## src/rtl/multiplier_pkg.sv

```systemverilog
// Shared definitions for the multiplier family: controller states and Booth digit select codes.
// The radix-4 recoding rule lives here so every variant recodes identically.
package multiplier_pkg;

    typedef enum logic [1:0] {
        IDLE = 2'b00,
        EXEC = 2'b01,
        DONE = 2'b10
    } state_t;

    typedef enum logic [2:0] {
        ZERO = 3'd0,
        POS1 = 3'd1,
        POS2 = 3'd2,
        NEG1 = 3'd3,
        NEG2 = 3'd4
    } booth_sel_t;

    // Triplet is {b[2i+1], b[2i], b[2i-1]}; digit value = -2*b2 + b1 + b0.
    function automatic booth_sel_t booth_decode(input logic [2:0] triplet);
        booth_sel_t sel;
        case (triplet)
            3'b001, 3'b010: sel = POS1;
            3'b011:         sel = POS2;
            3'b100:         sel = NEG2;
            3'b101, 3'b110: sel = NEG1;
            default:        sel = ZERO;
        endcase
        return sel;
    endfunction

endpackage

```

## src/rtl/multiplier_radix4_if.sv

```systemverilog
// Operation handshake and operand/result bus of the radix-4 multiplier.
// The master is the controller; the slave is the multiplier.
interface multiplier_radix4_if #(
    parameter int WIDTH = 32
);
    logic                 op_start;
    logic                 op_clear;
    logic                 op_signed;
    logic [WIDTH-1:0]     multiplicand;
    logic [WIDTH-1:0]     multiplier;
    logic [2*WIDTH-1:0]   result;
    logic                 op_done;
    logic                 op_busy;

    modport master (
        output op_start, op_clear, op_signed, multiplicand, multiplier,
        input  result, op_done, op_busy
    );

    modport slave (
        input  op_start, op_clear, op_signed, multiplicand, multiplier,
        output result, op_done, op_busy
    );
endinterface

```

## src/rtl/booth_radix4_enc.sv

```systemverilog
// Combinational radix-4 Booth encoder: one multiplier triplet selects 0, +-M or +-2M,
// delivered on WIDTH+3 bits so that 2M of a WIDTH+2 bit extended operand cannot overflow.
module booth_radix4_enc
    import multiplier_pkg::*;
#(
    parameter int WIDTH = 32
) (
    input  logic [2:0]       triplet,
    input  logic [WIDTH+1:0] m_ext,
    output booth_sel_t       sel,
    output logic [WIDTH+2:0] pp
);

    logic [WIDTH+2:0] m1;
    logic [WIDTH+2:0] m2;

    assign m1  = {m_ext[WIDTH+1], m_ext};
    assign m2  = {m_ext, 1'b0};
    assign sel = booth_decode(triplet);

    always_comb begin
        pp = '0;
        case (sel)
            POS1:    pp = m1;
            POS2:    pp = m2;
            NEG1:    pp = -m1;
            NEG2:    pp = -m2;
            default: pp = '0;
        endcase
    end

endmodule

```

## src/rtl/multiplier_radix4.sv

```systemverilog
// Sequential radix-4 Booth multiplier, WIDTH x WIDTH -> 2*WIDTH, signed or unsigned per operation.
// Retires two multiplier bits per EXEC cycle; can be relaunched straight from DONE.
module multiplier_radix4
    import multiplier_pkg::*;
#(
    parameter int WIDTH = 32
) (
    input  logic                clk,
    input  logic                reset_n,
    multiplier_radix4_if.slave  bus
);

    localparam int N     = WIDTH / 2 + 1;
    localparam int CNT_W = $clog2(N + 1);
    // After the N-th step the counter sits at N for one cycle while the product is captured.
    localparam logic [CNT_W-1:0] CNT_LAST = CNT_W'(N);

    state_t               state;
    logic [CNT_W-1:0]     count;
    logic [WIDTH+2:0]     acc_hi;
    logic [WIDTH+1:0]     acc_lo;
    logic                 q_prev;
    logic [WIDTH+1:0]     m_ext;

    logic [2*WIDTH-1:0]   result_q;
    logic                 done_q;
    logic                 busy_q;

    logic                 launch;
    logic                 stepping;
    logic                 finished;
    logic [WIDTH+1:0]     a_ext;
    logic [WIDTH+1:0]     b_ext;
    booth_sel_t           sel;
    logic [WIDTH+2:0]     pp;
    logic [WIDTH+2:0]     sum;
    logic [2*WIDTH+4:0]   shifted;
    logic [2*WIDTH-1:0]   product;

    assign launch   = bus.op_start && !bus.op_clear && (state != EXEC);
    assign stepping = (state == EXEC) && (count != CNT_LAST);
    assign finished = (state == EXEC) && (count == CNT_LAST);

    assign a_ext = bus.op_signed ? {{2{bus.multiplicand[WIDTH-1]}}, bus.multiplicand}
                                 : {2'b00, bus.multiplicand};
    assign b_ext = bus.op_signed ? {{2{bus.multiplier[WIDTH-1]}}, bus.multiplier}
                                 : {2'b00, bus.multiplier};

    booth_radix4_enc #(.WIDTH(WIDTH)) u_enc (
        .triplet (({acc_lo[1:0], q_prev})),
        .m_ext   (m_ext),
        .sel     (sel),
        .pp      (pp)
    );

    // The multiplier bits drain out of acc_lo as the product bits shift in behind them.
    assign sum     = (sel == ZERO) ? acc_hi : acc_hi + pp;
    assign shifted = {{2{sum[WIDTH+2]}}, sum, acc_lo[WIDTH+1:2]};
    assign product = {acc_hi[WIDTH-3:0], acc_lo};

    always_ff @(posedge clk) begin
        if (!reset_n) begin
            state    <= IDLE;
            result_q <= '0;
            done_q   <= 1'b0;
            busy_q   <= 1'b0;
        end else if (bus.op_clear) begin
            state    <= IDLE;
            result_q <= '0;
            done_q   <= 1'b0;
            busy_q   <= 1'b0;
        end else begin
            case (state)
                EXEC: begin
                    if (finished) begin
                        state    <= DONE;
                        result_q <= product;
                        done_q   <= 1'b1;
                        busy_q   <= 1'b0;
                    end
                end
                DONE: begin
                    if (bus.op_start) begin
                        state    <= EXEC;
                        result_q <= '0;
                        done_q   <= 1'b0;
                        busy_q   <= 1'b1;
                    end
                end
                default: begin
                    state    <= bus.op_start ? EXEC : IDLE;
                    result_q <= '0;
                    done_q   <= 1'b0;
                    busy_q   <= bus.op_start;
                end
            endcase
        end
    end

    always_ff @(posedge clk) begin
        if (!reset_n) begin
            count  <= '0;
            acc_hi <= '0;
            acc_lo <= '0;
            q_prev <= 1'b0;
            m_ext  <= '0;
        end else if (bus.op_clear) begin
            count  <= '0;
            acc_hi <= '0;
            acc_lo <= '0;
            q_prev <= 1'b0;
        end else if (launch) begin
            count  <= '0;
            acc_hi <= '0;
            acc_lo <= b_ext;
            q_prev <= 1'b0;
            m_ext  <= a_ext;
        end else if (stepping) begin
            count  <= count + CNT_W'(1);
            acc_hi <= shifted[2*WIDTH+4:WIDTH+2];
            acc_lo <= shifted[WIDTH+1:0];
            q_prev <= acc_lo[1];
        end
    end

    assign bus.result  = result_q;
    assign bus.op_done = done_q;
    assign bus.op_busy = busy_q;

endmodule

```

## src/flat_wrapper.sv

```systemverilog
// flat-port wrapper written by rule: the top's interface ports become plain ports
module multiplier_radix4_flat import multiplier_pkg::*;
#(
    parameter int WIDTH = 32
)
  (clk, reset_n, bus_op_start, bus_op_clear, bus_op_signed, bus_multiplicand, bus_multiplier, bus_result, bus_op_done, bus_op_busy);
  multiplier_radix4_if #(.WIDTH(WIDTH)) bus_i ();
  input  logic clk;
  input  logic reset_n;
  input wire logic [$bits(bus_i.op_start)-1:0] bus_op_start;
  input wire logic [$bits(bus_i.op_clear)-1:0] bus_op_clear;
  input wire logic [$bits(bus_i.op_signed)-1:0] bus_op_signed;
  input wire logic [$bits(bus_i.multiplicand)-1:0] bus_multiplicand;
  input wire logic [$bits(bus_i.multiplier)-1:0] bus_multiplier;
  output wire logic [$bits(bus_i.result)-1:0] bus_result;
  output wire logic [$bits(bus_i.op_done)-1:0] bus_op_done;
  output wire logic [$bits(bus_i.op_busy)-1:0] bus_op_busy;
  assign bus_i.op_start = bus_op_start;
  assign bus_i.op_clear = bus_op_clear;
  assign bus_i.op_signed = bus_op_signed;
  assign bus_i.multiplicand = bus_multiplicand;
  assign bus_i.multiplier = bus_multiplier;
  assign bus_result = bus_i.result;
  assign bus_op_done = bus_i.op_done;
  assign bus_op_busy = bus_i.op_busy;
  multiplier_radix4 #(.WIDTH(WIDTH)) u_core (.clk(clk), .reset_n(reset_n), .bus(bus_i));
endmodule
```

## config.mk

```make
export PLATFORM = asap7
export DESIGN_NAME = multiplier_radix4_flat
export DESIGN_NICKNAME = d
export VERILOG_FILES = /design/src/rtl/multiplier_pkg.sv /design/src/rtl/multiplier_radix4_if.sv /design/src/rtl/booth_radix4_enc.sv /design/src/rtl/multiplier_radix4.sv /design/src/flat_wrapper.sv
export SDC_FILE = /design/constraint.sdc
export NUM_CORES = 1
export LEC_CHECK = 0
export BUFFER_PORTS_ARGS = -buffer_cell BUFx4_ASAP7_75t_R
export CAP_MARGIN = 20
export CELL_PAD_IN_SITES_DETAIL_PLACEMENT = 1
export CELL_PAD_IN_SITES_GLOBAL_PLACEMENT = 1
export CORE_MARGIN = 1
export CORE_UTILIZATION = 35
export CORNER = BC
export DETAILED_ROUTE_END_ITERATION = 6
export GPL_TIMING_DRIVEN = 0
export PLACE_DENSITY = 0.73
export SYNTH_ARGS = -nofsm -noshare
export SYNTH_HDL_FRONTEND = slang
export SYNTH_SLANG_ARGS = --single-unit
```

## constraint.sdc

```tcl
# times in ps, capacitances in fF
create_clock -name clk -period 360 [get_ports clk]
set_input_delay 54 -clock clk [delete_from_list [all_inputs] [get_ports clk]]
set_output_delay 54 -clock clk [all_outputs]
set_load 2 [all_outputs]
```

==> flow_metrics.env <==
export IMPL_outcome="finished, violations left"
export IMPL_violations="negative setup slack"
export IMPL_async_reset_ff_share_pct=0
export IMPL_fin_nets=1823
export IMPL_power_density_nw_per_um2=9480
export IMPL_die_h_um=25.2
export IMPL_cts_tree="done"
export IMPL_crit_arrival_ps=442
export IMPL_die_area_um2=635
export IMPL_finalWirelength_um=5340
export IMPL_final_antenna_net_count=0
export IMPL_critPathMaxFanout=6
export IMPL_cts_buffer_depth=2
export IMPL_cap_violations=0
export IMPL_grt_pass1_vias=14089
export IMPL_rsz0062_at_grt="true"
export IMPL_area_growth_pct=20.7
export IMPL_yosysUniqueCellTypes=51
export IMPL_slew_viol_final=0
export IMPL_m3_usage_pct=20.0
export IMPL_path_cells="BUFx6f > AND4x1 > BUFx6f > AND4x1 > BUFx3 > AOI211x1 > OR3x1 > OR2x2 > XNOR2x2 > AND4x1 > AND3x1 > AOI211x1 > OA31x2 > XNOR2x1 > OA211x2"
export IMPL_viasPerCell=7.95
export IMPL_fp_coreArea_um2=532
export IMPL_seq_area_frac_synth_pct=26.6
export IMPL_synth_seq_cells=172
export IMPL_endpoint_kind="register"
export IMPL_period_needed_ps=388
export IMPL_hold_violations=0
export IMPL_start_util_pct=35.4
export IMPL_yosys_warnings=1
export IMPL_power_frac_seq_pct=35.1
export IMPL_insertion_delay_ps=63
export IMPL_p_int_mw=1.56
export IMPL_grt_pass1_wl_um=7940
export IMPL_fin_area_um2=228
export IMPL_report_final_setup_viol=16
export IMPL_cts_root_buf="BUFx8"
export IMPL_worstPathRequired_ps=415
export IMPL_syn_area_um2=188
export IMPL_rows=85
export IMPL_setup_tns_ps=-196
export IMPL_path_common_cell="AND4x1"
export IMPL_power_switching_share_pct=27.8
export IMPL_grt_max_degree=18
export IMPL_port_buffers=133
export IMPL_placed_area_um2=208
export IMPL_use_m2_pct=23.6
export IMPL_io_pins=135
export IMPL_cp_start_kind="register"
export IMPL_ir_drop_mv=3.58
export IMPL_path_class="register to register"
export IMPL_hp_class="input pin to register"
export IMPL_fin_skew_ps=7.35
export IMPL_num_vias=15400
export IMPL_drtPass1Iterations=4
export IMPL_fmax_ghz=2.58
export IMPL_stdcell_count=1936
export IMPL_synth_flop_cell="DFFHQNx1"
export IMPL_grt_use_m4_pct=2.60
export IMPL_grtUsageTotal_pct=9.91
export IMPL_leakage_nw=166
export IMPL_cp_slowest_cell="DFFHQNx1"
export IMPL_grt_busiest_layer="M2"
export IMPL_drt_iter0_drc=284
export IMPL_p_clk_share_pct=44.8
export IMPL_wl_per_cell_um=2.76
export IMPL_antenna_cells=0
export IMPL_layout_drive_gt1_share_pct=48.9
export IMPL_drc=0
export IMPL_p_sw_mw=0.599
export IMPL_fillers=3294
export IMPL_path_clk_slew_ps=12
export IMPL_cts_sinks=172
export IMPL_fin_ws_ps=-27.7
export IMPL_hpwlAfterDp_um=4200
export IMPL_htreeDepth=4
export IMPL_cp_slowest_stage_delay_ps=39
export IMPL_place_ws_ps=-57.3
export IMPL_cts_buffers=17
export IMPL_post_place_cells=1826
export IMPL_grt_overflow=0
export IMPL_routabilityCongestion=0.608
export IMPL_final_core_util_pct=42.8
export IMPL_worst_pin_slew_ps=76.2
export IMPL_syn_nets=1593
export IMPL_slew_headroom_pct=76.2
export IMPL_period_share_pct=108
export IMPL_syn_inst=1523
export IMPL_share_comb_of_total_power_pct=20.1
export IMPL_synth_avg_cell_area_um2=0.124
export IMPL_die_w_um=25.2
-- registers in the layout (all words and copies together) (netlist names) --
signal / flops
u_core.bus.result: 64
u_core.acc_lo: 34
u_core.state: 2
u_core.acc_hi: 33
u_core.m_ext: 33
u_core.count: 5
u_core.q_prev: 1
-- per-stage QoR --
stage	hold WS (ps)	power (mW)
6_report	16.0	2.16
5_1_grt	12.6	2.20
4_1_cts	11.5	2.14
3_5_place_dp	48.3	1.16
3_3_place_gp	47.5	1.16
2_1_floorplan	46.3	1.09
-- worst max-delay path: cells and delay by family, from the launching register on --
family | cells | cell delay (ps)
AND/OR/NAND/NOR | 6 | 147
flip-flops | 1 | 39
XOR/XNOR | 2 | 41
AO/OA/AOI/OAI | 4 | 94
buffers and inverters | 3 | 51
-- cell usage in the layout, fill, tap and decap left out, types with 6 or more instances in the layout --
cell type,netlist,routed
AO32x1,46,46
NOR2x1,35,33
AND4x1,30,24
NAND2x1,79,75
AND3x4,2,6
XNOR2x2,63,63
BUFx3,15,84
OAI21x1,15,15
AO221x1,8,8
BUFx16f,0,16
AO31x2,19,19
OAI22x1,71,71
NAND3x1,11,10
OR2x2,30,30
BUFx2,97,89
AND5x1,13,9
OA211x2,83,83
BUFx6f,5,20
AND3x1,57,52
OA22x2,8,8
AOI21x1,18,18
BUFx4,0,133
AOI211x1,10,10
AND4x2,1,7
XOR2x2,18,18
DFFHQNx1,172,167
OA21x2,33,33
AOI221x1,7,7
AO21x1,108,97
AND2x2,154,147
AO21x2,1,12
AND2x4,2,9
OR4x1,17,17
INVx1,162,159
OR3x1,63,63
MAJx2,18,18
NOR3x1,8,7
OA31x2,14,14
-- area by class of cell --
class | instances | area (um2) | area share, %
multi-input cells | 1069 | 124 | 54.6
flip-flops and latches | 172 | 50.2 | 22.1
repair buffers | 214 | 21.0 | 9.22
plain buffers | 117 | 10.5 | 4.59
clock buffers | 23 | 7.20 | 3.17
inverters | 162 | 7.13 | 3.13
well taps | 170 | 4.96 | 2.18
clock inverters | 9 | 2.33 | 1.03
-- Yosys cell counts, types with 3 or more instances --
| master | count | area [um2] |
|---|---|---|
| AO32x1 | 46 | 5.37 |
| OAI21x1 | 15 | 1.75 |
| OA211x2 | 83 | 9.68 |
| AO211x2 | 3 | 0.700 |
| AO21x1 | 108 | 9.45 |
| AND4x1 | 30 | 3.06 |
| AO221x1 | 8 | 1.17 |
| AND2x2 | 154 | 13.5 |
| AND5x1 | 13 | 1.52 |
| XOR2x2 | 18 | 2.89 |
| BUFx4f | 3 | 0.350 |
| AOI21x1 | 18 | 2.10 |
| MAJx2 | 18 | 2.36 |
| XNOR2x2 | 63 | 10.1 |
| DFFHQNx1 | 172 | 50.2 |
| INVx1 | 162 | 7.09 |
| NOR3x1 | 8 | 1.28 |
| AND3x1 | 57 | 4.99 |
| XNOR2x1 | 4 | 0.700 |
| OA21x2 | 33 | 3.37 |
| OR2x2 | 30 | 2.62 |
| NAND3x1 | 11 | 1.76 |
| AO31x2 | 19 | 4.43 |
| NAND2x1 | 79 | 6.91 |
| OA31x2 | 14 | 3.06 |
| OR3x1 | 63 | 5.51 |
| AOI211x1 | 10 | 1.75 |
| OAI22x1 | 71 | 10.4 |
| NOR2x1 | 35 | 3.06 |
| BUFx6f | 5 | 0.729 |
| OA22x2 | 8 | 1.17 |
| BUFx3 | 15 | 1.31 |
| OR5x1 | 5 | 0.583 |
| OR4x1 | 17 | 1.74 |
| AOI221x1 | 7 | 1.43 |
| BUFx2 | 97 | 7.07 |
| AOI22x1 | 3 | 0.437 |
-- metal layers --
metal | part of all wire, % | vias up | wire, um
M1 | - | 5856 | -
M2 | 41 | 8579 | 2170
M3 | 49 | 867 | 2590
M4 | 9.1 | 98 | 486
M5 | 1.7 | 0 | 91
M6 | 0 | 0 | 0
M7 | 0 | - | 0
-- what timing repair did --
item / 4_1_cts / 5_1_grt
cloned: 2 / 2
hold buffers: 0 / 0
pin swaps: 42 / 43
endpoints found under the setup margin: 22 / 18
resized for setup: 63 / 22
setup buffers: 41 / 36
-- path summary, 6_finish.rpt --
path | start | end | slack, ps | cells after the start
setup / recovery | u_core.m_ext[5] | u_core.acc_hi[32] | -28 | 15
hold reg to reg | u_core.acc_lo[6] | u_core.bus.result[6] | 42 | 2
hold / removal | bus_multiplicand[5] | u_core.m_ext[5] | 16 | 2
setup reg to reg | u_core.m_ext[5] | u_core.acc_hi[32] | -28 | 15
-- power groups by stage --
stage	clock (mW)	sequential, mW	combinational (mW)
after global placement	0	0.778	0.381
after detailed placement	0	0.778	0.384
after CTS	0.973	0.757	0.414
final	0.967	0.756	0.434
after global routing	1.00	0.757	0.448
after floorplan	0	0.776	0.313
-- kinds of logic after synthesis --
group	Yosys count	share of synthesized area, %
xor gates and xnor gates	87	7.45
AOI/OAI and AO/OA	452	30.3
buffers and inverters	282	8.78
and+or+nand+nor	511	25.5
DFF	172	26.6
adders and majority gates	19	1.36
No activity file was read; power rests on OpenSTA's default activity.
